<file path="src/rtl/ram_nr1w_sync_clear.sv">
// Multi-read, single-write RAM with registered reads, byte-enable writes,
// write-first forwarding and a hardware clear sweep after reset or on request.
module ram_nr1w_sync_clear #(
    parameter int unsigned          DataWidth        = 32,
    parameter int unsigned          NumEntries       = 16,
    parameter int unsigned          NumReadPorts     = 2,
    parameter bit                   ClearOnReset     = 1'b1,
    parameter logic [DataWidth-1:0] ClearValue       = '0,
    parameter string                ReadmemhFilename = "memory_init_file.memh",
    localparam int unsigned         AddrWidth        = (NumEntries > 1) ? $clog2(NumEntries) : 1,
    localparam int unsigned         NumBytes         = DataWidth / 8
) (
    input  logic                              clk_i,
    input  logic                              reset_ni,
    input  logic                              init_i,
    output logic                              busy_o,
    input  logic                              wr_valid_i,
    input  logic [AddrWidth-1:0]              wr_addr_i,
    input  logic [DataWidth-1:0]              wr_data_i,
    input  logic [NumBytes-1:0]               wr_be_i,
    input  logic [NumReadPorts-1:0]           rd_valid_i,
    input  logic [NumReadPorts*AddrWidth-1:0] rd_addr_i,
    output logic [NumReadPorts-1:0]           rd_valid_o,
    output logic [NumReadPorts*DataWidth-1:0] rd_data_o
);

    typedef enum logic [0:0] {StIdle, StClear} state_e;

    localparam logic [AddrWidth:0]   Depth      = (AddrWidth + 1)'(NumEntries);
    localparam logic [AddrWidth-1:0] LastAddr   = AddrWidth'(NumEntries - 1);
    localparam state_e               ResetState = ClearOnReset ? StClear : StIdle;
    // Preloading from the file is left to the simulation environment.
    localparam bit unused_init_file = (ReadmemhFilename == "");

    state_e                            state_q, state_d;
    logic [AddrWidth-1:0]              cnt_q, cnt_d;
    logic [DataWidth-1:0]              mem_q [NumEntries];
    logic                              idle;
    logic                              wr_in_range;
    logic                              wr_en;
    logic [DataWidth-1:0]              wr_word;
    logic [AddrWidth-1:0]              rd_addr;
    logic [NumReadPorts-1:0]           rd_accept;
    logic [NumReadPorts-1:0]           rd_valid_q;
    logic [NumReadPorts*DataWidth-1:0] rd_data_q, rd_data_d;

    assign idle        = (state_q == StIdle);
    assign busy_o      = (state_q == StClear);
    assign wr_in_range = ({1'b0, wr_addr_i} < Depth);
    assign wr_en       = idle && wr_valid_i && !init_i && wr_in_range;

    always_comb begin
        state_d = state_q;
        cnt_d   = cnt_q;
        unique case (state_q)
            StIdle: begin
                if (init_i) begin
                    state_d = StClear;
                end
            end
            StClear: begin
                if (cnt_q == LastAddr) begin
                    state_d = StIdle;
                    cnt_d   = '0;
                end else begin
                    cnt_d = cnt_q + 1'b1;
                end
            end
            default: state_d = StIdle;
        endcase
    end

    // Post-write word: enabled bytes from the write data, the rest from old contents.
    always_comb begin
        wr_word = wr_in_range ? mem_q[wr_addr_i] : '0;
        for (int b = 0; b < NumBytes; b++) begin
            if (wr_be_i[b]) begin
                wr_word[8*b +: 8] = wr_data_i[8*b +: 8];
            end
        end
    end

    always_ff @(posedge clk_i) begin
        if (state_q == StClear) begin
            mem_q[cnt_q] <= ClearValue;
        end else if (wr_en) begin
            mem_q[wr_addr_i] <= wr_word;
        end
    end

    always_comb begin
        rd_addr   = '0;
        rd_accept = '0;
        rd_data_d = rd_data_q;
        for (int p = 0; p < NumReadPorts; p++) begin
            rd_addr      = rd_addr_i[p*AddrWidth +: AddrWidth];
            rd_accept[p] = rd_valid_i[p] && idle;
            if (rd_accept[p]) begin
                if ({1'b0, rd_addr} >= Depth) begin
                    rd_data_d[p*DataWidth +: DataWidth] = '0;
                end else if (wr_en && (wr_addr_i == rd_addr)) begin
                    rd_data_d[p*DataWidth +: DataWidth] = wr_word;
                end else begin
                    rd_data_d[p*DataWidth +: DataWidth] = mem_q[rd_addr];
                end
            end
        end
    end

    always_ff @(posedge clk_i or negedge reset_ni) begin
        if (!reset_ni) begin
            state_q    <= ResetState;
            cnt_q      <= '0;
            rd_valid_q <= '0;
            rd_data_q  <= '0;
        end else begin
            state_q    <= state_d;
            cnt_q      <= cnt_d;
            rd_valid_q <= rd_accept;
            rd_data_q  <= rd_data_d;
        end
    end

    assign rd_valid_o = rd_valid_q;
    assign rd_data_o  = rd_data_q;

endmodule

</file>
<file path="config.mk">
export PLATFORM = ihp-sg13g2
export DESIGN_NAME = ram_nr1w_sync_clear
export DESIGN_NICKNAME = d
export VERILOG_FILES = /design/src/rtl/ram_nr1w_sync_clear.sv
export SDC_FILE = /design/constraint.sdc
export NUM_CORES = 1
export LEC_CHECK = 0
export BUFFER_PORTS_ARGS = -buffer_cell sg13g2_buf_2
export CORE_ASPECT_RATIO = 1.75
export CORE_MARGIN = 20
export CORE_UTILIZATION = 40
export DETAILED_ROUTE_END_ITERATION = 7
export PLACE_DENSITY = 0.56
export RECOVER_POWER = 50
export SETUP_SLACK_MARGIN = 0.02
export SLEW_MARGIN = 40
export SYNTH_ARGS = -nofsm -noshare
export SYNTH_HDL_FRONTEND = slang
export SYNTH_SLANG_ARGS = --single-unit
</file>
<file path="constraint.sdc">
create_clock -name clk_i -period 1.5 [get_ports clk_i]
set_clock_uncertainty 0.1 [all_clocks]
set_input_delay 0.15 -clock clk_i [delete_from_list [all_inputs] [get_ports clk_i]]
set_output_delay 0.15 -clock clk_i [all_outputs]
set_load 0.1 [all_outputs]
</file>
Yosys cells after proc, flatten, opt, wreduce, memory -nomap -nowiden
Memories as Yosys holds them, arrays and structs flattened. A register that Yosys moved wholly into a read port is not among the register bits. Index checks and enable logic that the tools add are counted.

Flip-flop bits (word level): 7. RAM bits: 512. Input bits: 54. Output and inout bits: 67. Logic and storage cells: 31. Memories: 1.

Add/sub/neg operators: 1. Eq/ne operators: 1. Muxes and demuxes: 16. Bitwise gates (word level): 1. Reduce and logical (&&, ||, !) cells: 8.

Memories: mem_q (depth 16, width 32, rd ports 3, clocked after Yosys merged registers in 2, write ports 1, line 37) `logic [DataWidth-1:0] mem_q [NumEntries];`.

Operators by type and width (number): $mux W32 (1); $mux W8 (4); $reduce_or A32 Y1 (1); $mux W1 (8); $mux W4 (2); $add A4 B1 Y4 const B (1); $eq A4 B4 Y1 const B (1); $logic_and A1 B1 Y1 (4); $logic_not A1 Y1 (3); $pmux W1 S2 (1); $not A1 Y1 (1).

Logic depth before layout (Yosys ltp)
Gate-level depths: netlist of run 1.

Depth after elaboration: 8. Mapped depth: 10. Mapped depth without buffers: 5.

Worst setup path before layout of run 1
OpenSTA, ideal clock, no wires.

Path kind: flip-flop to flip-flop. From: reg state_q, in the netlist busy_o. To: reg rd_data_q[11], in the netlist rd_data_o[11] (read register of mem_q). Setup time: 0.126 ns. Arrival time: 1.373 ns. Data required time: 1.274 ns. Slack: -0.099 ns. Cell stages (with the launch flop): 9. Buffers on the path: 3. Period minus slack after synthesis: 1.599 ns. Cell sequence: dfrbpq_1 -> buf_16 -> inv_1 -> nand2_1 -> a221oi_1 -> buf_8 -> buf_16 -> mux2_1 -> mux2_1.

Longest elaborated chain between the ends: 2.

Ends and longest elaborated chain: from (decl) (line 35) `state_e state_q, state_d;`; from (signal assigned) (line 112) `state_q <= ResetState;`; from (signal assigned) (line 117) `state_q <= state_d;`; $not A1 Y1 (line 47) `assign idle = (state_q == StIdle);`; $logic_and A1 B1 Y1 (line 97) `rd_accept[p] = rd_valid_i[p] && idle;`; to (decl) (line 45) `logic [NumReadPorts*DataWidth-1:0] rd_data_q, rd_data_d;`.

Every way passes these cells. A chain may end at the register's enable or synchronous reset.

Final worst setup path of run 1
From: reg state_q, in the netlist busy_o. To: mem mem_q[10][5].

Longest elaborated chain between the ends: 8. Elaborated cells on any way between the ends: 12. Classes of those cells: mux (8); bitwise (1); reduce/logical (3).

Ends and longest elaborated chain: $not A1 Y1 (line 47); $logic_and A1 B1 Y1 (2 in series) (line 50) `assign wr_en = idle && wr_valid_i && !init_i && wr_in_range;`; $mux W1 (line 86) `end else if (wr_en) begin`; $mux W1 (line 84) `if (state_q == StClear) begin`; $mux W1 (implied by the code) (line 87) `mem_q[wr_addr_i] <= wr_word;`; $reduce_or A32 Y1 (no source line); $mux W32 (no source line), or another cell as far along; to (decl) (line 37).

Several ways; a longest one is shown, not always the timed one.

==> out/qor.txt, run 1 <==
violated checks: fanout limit, setup timing
die area: 197,000 µm²
sequential fraction of the synthesis area: 44.0%
Die Wd: 344 µm
average size of a mapped cell: 22.8 µm²
Clock Sinks: 583
I/O Buffers: 120
routability cong.: 0.486
area of the core: 161,000 µm²
# H-tree levels: 4
Final Setup Violations: 508
cts bufs inserted: 90
unrepaired setup endpoints after global routing: true
area of the multi-input gates: 30,700 µm²
Routed Metal3 length: 67,600 µm
post-DP HPWL: 130,000 µm
most frequent cell after synthesis: dfrbpq_1
grt total ovfl: 0
Initial Utilization: 40.3%
CP Launch Type: flop
pins over their slew limit: 0
I/O pin cnt: 121
Yosys top cell by area: dfrbpq_1
worst-path cell chain: nand3b_1 > buf_8 > buf_1 > buf_8 > mux2_2 > buf_1 > o21ai_1 > buf_2 > buf_16 > buf_8 > nand2_1 > o21ai_1
area delta synth->final: 30.0%
maximum clock frequency: 593 MHz
Synth top cells by count: dfrbpq_1, nand2_1, o21ai_1, mux4_1, mux2_1
critical path's most frequent cell: buf_8
fin util: 52.5%
max incr delay on CP: 0.18 ns
Worst Path Required: 1.61 ns
maximum vdd drop: 28.9 mV
Mapped Cells: 2,839
vias in the first global route: 27,200
max-fanout violation count: 1
tap cells: 0
drt total wl: 168,000 µm
fin nets: 4,092
CP delay by family, top: buffers and inverters
Worst Hold Class: primary input to flop
pin count of the biggest net entering global routing: 17
final hold violations: 0
first-pass GRT wire length: 237,000 µm
drt first-iter violations: 1,891
clk buf depth: 3
slew at the pin closest to its max-slew limit: 0.423 ns
drt pass-1 iters: 5
Primary FF master, synth: dfrbpq_1
Max Cap Viol: 0
GRT Resource Usage Total: 10.9%
DRC viols: 0
Vias per Instance: 6.79
Final WS setup: -0.188 ns
worst path arrival time: 1.79 ns
CP Buf/Inv Count: 7
Register Area: 28,600 µm²
Synth top area share: 44.0%
Die Y: 573 µm
status: finished, violations left
Slew headroom: 83.1%
top cells by area, synth: dfrbpq_1, mux4_1, o21ai_1
Core Rows: 140
setup_tns: -32.60 ns
fin area: 84,300 µm²
CTS clk-pin slew, worst paths: 0.02 ns
crit end category: flop
synth warn: 1
Tmin final: 1.69 ns
WL Metal4: 8580 µm
worst-skew pair later-pin latency: 0.35 ns
# fillers: 8,427
Post-Syn Area: 64,900 µm²
post-placement cell area: 75,500 µm²
crit path kind: flop to flop
critical path peak fanout: 8
total number of vias: 27,500
Power Dens Cells: 644 nW/µm²
post-synthesis cell type count: 29
share of cells above drive strength 1: 21.8%
CTS root buf: buf_16
CTS tree: built
Synth Register Bits: 583
Critical-path top delay cell: dfrbpq_2
antenna-violating nets left: 0
Final period util: 113%
detailed-route wire length per cell: 41.6 µm
initial antenna violation count: 0
Metal2 wire length: 92,000 µm
Leakage: 5.51 µW
## where the power goes
group / switching (µW) / internal, µW / total, µW
combinational: 7240 / 8500 / 15700
sequential: 964 / 23200 / 24200
clock: 5000 / 9390 / 14400
## what timing repair did
| item | CTS | global route |
|---|---|---|
| resized for setup | 222 | 107 |
| cloned | 0 | 0 |
| endpoints found under the setup margin | 576 | 576 |
| hold buffers | 3 | 1 |
| pin swaps | 3 | 21 |
| endpoints found under the hold margin | 3 | 1 |
| setup buffers | 61 | 31 |
## sequential cells by signal (all words and copies together) (netlist names)
register	cells
mem_q	512
rd_data_o	64
busy_o	1
cnt_q	4
rd_valid_o	2
## routing by layer
| layer | part of all wire, % | GRT usage, % | vias to the layer above |
|---|---|---|---|
| Metal1 | - | - | 13500 |
| Metal2 | 55 | 28.4 | 13100 |
| Metal3 | 40 | 15.9 | 910 |
| Metal4 | 5.1 | 0.574 | 5 |
| Metal5 | 0.020 | 0 | - |
## worst paths after layout
| kind | end | depth (start not counted) | startpoint | slack (ns) |
|---|---|---|---|---|
| worst max-delay path | mem_q[10][5]$_DFFE_PP_ | 12 | busy_o$_DFF_PN1_ | -0.19 |
| worst min-delay path | mem_q[4][24]$_DFFE_PP_ | 4 | wr_data_i[24] | 0.09 |
| worst max register to register | mem_q[10][5]$_DFFE_PP_ | 12 | busy_o$_DFF_PN1_ | -0.19 |
| worst min register to register | mem_q[4][26]$_DFFE_PP_ | 2 | mem_q[4][26]$_DFFE_PP_ | 0.21 |
| max in group asynchronous | rd_data_o[20]$_DFFE_PN0P_ | 3 | reset_ni | 0.40 |
| min in group asynchronous | cnt_q[0]$_DFFE_PN0P_ | 1 | reset_ni | 0.26 |
## layout by cell type (no fill, tap or decap), drive strengths merged, types with 11 or more instances in the layout
| cell | synthesis | layout |
|---|---|---|
| buf | 340 | 1029 |
| nand2 | 604 | 604 |
| dfrbpq | 583 | 583 |
| o21ai | 529 | 529 |
| tiehi | 1 | 512 |
| mux4 | 416 | 416 |
| mux2 | 186 | 186 |
| a22oi | 115 | 115 |
| xnor2 | 12 | 12 |
| nor2b | 11 | 11 |
## tightest hold or removal path: stages
cell and delay [ns]:
buf_2 0.06, mux2_2 0.14, nand2_2 0.08, o21ai_1 0.07
## final cells by class
| class | instances | share of cell area (%) |
|---|---|---|
| antenna | 1 | 0.00645 |
| clock buffer | 97 | 5.22 |
| clock inverter | 1 | 0.00645 |
| inverter | 5 | 0.0344 |
| multi-input combinational | 1910 | 36.4 |
| sequential | 583 | 33.9 |
| tie | 512 | 4.41 |
| timing repair buffer | 936 | 20.1 |
## cell families (layout without fill, tap and decap cells)
group	after synthesis	in the layout	share of synthesized area, %
simple gates	645	645	7.53
flops	583	583	44.0
mux	602	602	29.7
compound gates	645	645	9.35
buf+inv	345	1039	8.95
xor+xnor	18	18	0.403
other cells	1	513	0.0112
## metrics by stage
step | setup WS, ns | hold slack [ns] | total power, µW | std cells
finish | -0.188 | 0.0941 | 54300 | 4045
global route | -0.255 | 0.00681 | 55900 | 4044
CTS | -0.165 | 0.0105 | 53600 | 4014
detailed placement | -0.611 | 0.201 | 37100 | 3855
global placement | -0.303 | 0.195 | 37000 | 3854
floorplan | 0.0258 | 0.147 | 32300 | 3350
(Power assumes the default switching activity.)
==> run 2, diff against run 1 <==
CORE_ASPECT_RATIO = 0.9   (was 1.75)
PLACE_DENSITY = not set   (was 0.56)
PLACE_DENSITY_LB_ADDON = 0.1   (was not set)
TNS_END_PERCENT = 50   (was not set)
==> out/qor.txt, run 2 (synthesis results as in run 1) <==
register-to-register setup slack: -0.17 ns
first-pass GRT wire length: 240,000 µm
Leakage: 5.47 µW
post-DP HPWL: 131,000 µm
maximum clock frequency: 599 MHz
Logic pwr share: 30.0%
Hold WS: 0.0902 ns
max-fanout violation count: 1
drt total wl: 170,000 µm
GRT Resource Usage Total: 11.0%
final total power: 55,000 µW
detailed-route wire length per cell: 42.6 µm
crit path kind: flop to flop
worst-path cell chain: nand3b_1 > buf_8 > buf_16 > buf_16 > buf_8 > nor3_2 > o21ai_1 > buf_2 > buf_16 > buf_16 > o21ai_1
die area: 196,000 µm²
switching pwr: 13,400 µW
Slew headroom: 80.9%
I/O pin cnt: 121
Sw Share: 24.4%
Register-to-Register Path Depth: 11
I/O Buffers: 120
maximum vdd drop: 30.0 mV
worst-skew pair later-pin latency: 0.34 ns
CP delay by family, top: buffers and inverters
CTS root buf: buf_16
clk buf depth: 3
critical path peak fanout: 8
Final Setup Violations: 537
area delta synth->final: 30.7%
routability cong.: 0.492
Critical-path top delay cell: o21ai_1
Max Cap Viol: 0
diodes inserted: 0
Worst Hold Class: primary input to flop
slew at the pin closest to its max-slew limit: 0.479 ns
CTS tree: built
CTS clk-pin slew, worst paths: 0.03 ns
Final WS setup: -0.170 ns
CP Launch Point: busy_o$_DFF_PN1_
CP Launch Type: flop
CP Buf/Inv Count: 7
cell depth of the worst min-delay path: 4
Die Wd: 464 µm
worst path arrival time: 1.78 ns
Core Rows: 100
Largest Register: mem_q
Metal2 wire length: 84,900 µm
grt total ovfl: 0
pre-CTS WS: -0.539 ns
share of cells above drive strength 1: 25.7%
tap cells: 0
Clock Sinks: 583
initial antenna violation count: 0
Power Dens Cells: 648 nW/µm²
Die Y: 422 µm
worst flop-to-flop path endpoint: mem_q[7][23]$_DFFE_PP_
Vias per Instance: 6.72
Tmin final: 1.67 ns
fin nets: 4,045
fin util: 52.9%
status: finished, violations left
drt pass-1 iters: 5
critical path depth: 11
final hold violations: 0
crit end category: flop
clock power share: 26.0%
commonest non-fill, non-tap cells in the layout: dfrbpq_1, o21ai_1, tiehi
critical path's most frequent cell: buf_16
antenna-violating nets left: 0
cts bufs inserted: 90
Routed Metal3 length: 80,000 µm
number of flip-flops under the largest register name: 512
FF-to-FF Start: busy_o$_DFF_PN1_
Worst Path Required: 1.61 ns
sequential fraction of design power: 44.0%
DRC viols: 0
Final period util: 111%
vias in the first global route: 27,500
unrepaired setup endpoints after global routing: true
CP Capture Point: mem_q[7][23]$_DFFE_PP_
Pint: 41,600 µW
total number of vias: 26,800
drt first-iter violations: 1,507
WL Metal4: 5420 µm
violated checks: fanout limit, setup timing
area of the core: 160,000 µm²
pin count of the biggest net entering global routing: 17
pins over their slew limit: 0
setup_tns: -40.08 ns
commonest non-fill, non-tap cell in the layout: dfrbpq_1
# H-tree levels: 4
Initial Utilization: 40.5%
max incr delay on CP: 0.21 ns
==> run 2: power groups by stage <==
stage          registers, µW  clock network (µW)  logic, µW
3_5_place_dp           24300                   0      13100
6_report               24200               14300      16500
2_1_floorplan          25400                   0       6890
4_1_cts                24200               14400      15100
5_1_grt                24300               15000      17300
3_3_place_gp           24300                   0      13000
==> run 2: timing repair <==
action | in CTS | in global routing
pin swaps | 12 | 40
setup buffers | 68 | 43
setup endpoints to repair | 570 | 576
hold buffers | 3 | 0
gates resized for setup | 203 | 289
hold endpoints to repair | 4 | 0
==> run 2: worst register-to-register path: stages (launching register included) <==
cell and delay [ns]:
dfrbpq_2 0.18, nand3b_1 0.13, buf_8 0.12, buf_16 0.08, buf_16 0.08, buf_8 0.07, nor3_2 0.15, o21ai_1 0.21
buf_2 0.15, buf_16 0.10, buf_16 0.09, o21ai_1 0.08
==> run 2: per-layer routing <==
metal	GRT usage (%)	vias to the layer above	part of all wire (%)
Metal5	0	-	0.029
Metal4	0.376	6	3.2
Metal3	18.9	657	47
Metal2	25.1	12800	50
Metal1	-	13300	-
==> run 2: stage by stage <==
| stage | std cells | instance area (µm²) |
|---|---|---|
| finish | 3997 | 84800 |
| global route | 3997 | 84800 |
| CTS | 3964 | 82400 |
| detailed placement | 3797 | 75000 |
| global placement | 3796 | 75000 |
| floorplan | 3350 | 68600 |
==> run 2: final cells by class <==
class | count | area [µm²]
clock buffers | 97 | 4400
clock inverters | 1 | 5.44
fillers | 8285 | 75400
inverters | 5 | 29.0
multi-input cells | 1910 | 31100
flip-flops and latches | 583 | 28600
tie cells | 512 | 3720
repair buffers | 889 | 17000
==> run 2: worst min path at each step <==
stage	slack, ns	start	end
after floorplan	0.15	reset_ni	cnt_q[0]$_DFFE_PN0P_
after global placement	0.20	mem_q[0][21]$_DFFE_PP_	mem_q[0][21]$_DFFE_PP_
after detailed placement	0.20	mem_q[0][25]$_DFFE_PP_	mem_q[0][25]$_DFFE_PP_
after CTS	0.003	wr_data_i[19]	mem_q[6][19]$_DFFE_PP_
after global routing	0.001	wr_data_i[13]	mem_q[6][13]$_DFFE_PP_
final	0.09	wr_data_i[13]	mem_q[6][13]$_DFFE_PP_
==> run 3, diff against run 2 <==
SKIP_CTS_REPAIR_TIMING = 1   (was not set)
==> out/qor.txt, run 3 (synthesis results as in run 1) <==
status: finished, violations left
violated checks: fanout limit, setup timing
crit end category: flop
Core Rows: 100
post-placement cell area: 75,000 µm²
maximum vdd drop: 19.0 mV
Final Setup Violations: 477
Die Y: 422 µm
post-DP HPWL: 131,000 µm
final non-filler cell total: 3,952
die area: 196,000 µm²
Logic pwr share: 27.5%
drt first-iter violations: 1,455
Power Dens Cells: 649 nW/µm²
CTS tree: built
Worst Path Required: 1.63 ns
CTS clk-pin slew, worst paths: 0.03 ns
Initial Utilization: 40.5%
commonest non-fill, non-tap cells in the layout: dfrbpq_1, nand2_1, o21ai_1
CP delay by family, top: buffers and inverters
worst path arrival time: 1.79 ns
# fillers: 8,546
Die Wd: 464 µm
slew at the pin closest to its max-slew limit: 0.505 ns
drt pass-1 iters: 5
first-pass GRT wire length: 237,000 µm
DRC viols: 0
sequential fraction of design power: 45.5%
drt total wl: 169,000 µm
share of cells above drive strength 1: 21.7%
Worst Hold Class: primary input to flop
I/O Buffers: 120
total number of vias: 26,600
worst-skew pair later-pin latency: 0.34 ns
tap cells: 0
CP Buf/Inv Count: 4
I/O pin cnt: 121
final hold violations: 0
Largest Register: mem_q
Slew headroom: 79.9%
# H-tree levels: 4
Max Cap Viol: 0
GRT Resource Usage Total: 10.9%
crit path kind: flop to flop
Pint: 40,100 µW
diodes inserted: 0
pins over their slew limit: 0
Clock Sinks: 583
Critical-path top delay cell: mux2_1
Leakage: 5.57 µW
grt total ovfl: 0
clk buf depth: 3
antenna-violating nets left: 0
area delta synth->final: 26.1%
Sw Share: 24.5%
detailed-route wire length per cell: 42.7 µm
cts bufs inserted: 90
number of flip-flops under the largest register name: 512
area of the core: 160,000 µm²
maximum clock frequency: 603 MHz
commonest non-fill, non-tap cell in the layout: dfrbpq_1
switching pwr: 13,000 µW
max incr delay on CP: 0.19 ns
Vias per Instance: 6.73
Final WS setup: -0.159 ns
critical path peak fanout: 7
Final period util: 111%
pin count of the biggest net entering global routing: 17
unrepaired setup endpoints after global routing: true
fin nets: 4,000
vias in the first global route: 27,100
Tmin final: 1.66 ns
clock power share: 27.0%
fin util: 51.0%
CP Launch Type: flop
max-fanout violation count: 1
initial antenna violation count: 0
CTS root buf: buf_16
placed cells: 3,797
routability cong.: 0.492
worst-path cell chain: nand3b_1 > buf_8 > or4_1 > a221oi_1 > buf_2 > buf_16 > buf_2 > mux2_1 > mux2_1
fin area: 81,800 µm²
-- run 3: changes by cell type in the layout (fill, tap and decap cells not counted), moves of 3 or more --
cell,change
buf_8,+6
buf_16,-62
buf_4,+3
nand2_2,-127
nand2_1,+127
buf_2,+7
-- run 3: through the flow --
stage / total power [µW] / worst slack [ns] / setup TNS [ns] / hold WS (ns)
finish: 53100 / -0.159 / -24.88 / 0.0899
global route: 54700 / -0.247 / -76.43 / 0.0125
CTS: 51700 / -0.266 / -60.24 / -0.108
detailed placement: 37400 / -0.539 / -153.07 / 0.202
global placement: 37300 / -0.517 / -129.15 / 0.199
floorplan: 32300 / 0.0258 / 0 / 0.147
-- run 3: path summary, 6_finish.rpt --
check,slack (ns),to,depth (start not counted),start
min reg2reg,0.21,mem_q[2][20]$_DFFE_PP_,2,mem_q[2][20]$_DFFE_PP_
max reg2reg,-0.16,rd_data_o[25]$_DFFE_PN0P_,9,busy_o$_DFF_PN1_
max,-0.16,rd_data_o[25]$_DFFE_PN0P_,9,busy_o$_DFF_PN1_
min in group asynchronous,0.75,rd_data_o[51]$_DFFE_PN0P_,3,reset_ni
min,0.09,mem_q[6][22]$_DFFE_PP_,4,wr_data_i[22]
max in group asynchronous,0.19,rd_data_o[26]$_DFFE_PN0P_,4,reset_ni
-- run 3: routing by layer --
| metal | up-vias | global-route usage, % | wire length [µm] | part of all wire [%] |
|---|---|---|---|---|
| Metal5 | - | 0 | 79 | 0.047 |
| Metal1 | 13200 | - | - | - |
| Metal2 | 12700 | 24.8 | 83700 | 50 |
| Metal4 | 8 | 0.350 | 5160 | 3.1 |
| Metal3 | 624 | 18.8 | 79800 | 47 |
-- run 3: power groups by stage --
stage,Clock [µW],Combinational (µW),Sequential [µW]
global route,15000,15400,24300
global placement,0,13000,24300
CTS,14400,13100,24200
finish,14300,14600,24200
detailed placement,0,13100,24300
floorplan,0,6890,25400
-- run 3: worst min-delay path, delay by kind of cell --
kind,cells,cell delay [ns]
buf+inv,1,0.06
mux,1,0.15
compound gates,1,0.07
simple gates,1,0.07
-- run 3: area by class of cell --
class	count	area, µm²	area share, %
Tie cell	512	3720	4.54
Sequential cell	583	28600	34.9
Multi-Input combinational cell	1910	30600	37.5
Clock inverter	1	5.44	0.00666
Inverter	5	29.0	0.0355
Timing Repair Buffer	844	14400	17.6
Clock buffer	97	4400	5.38
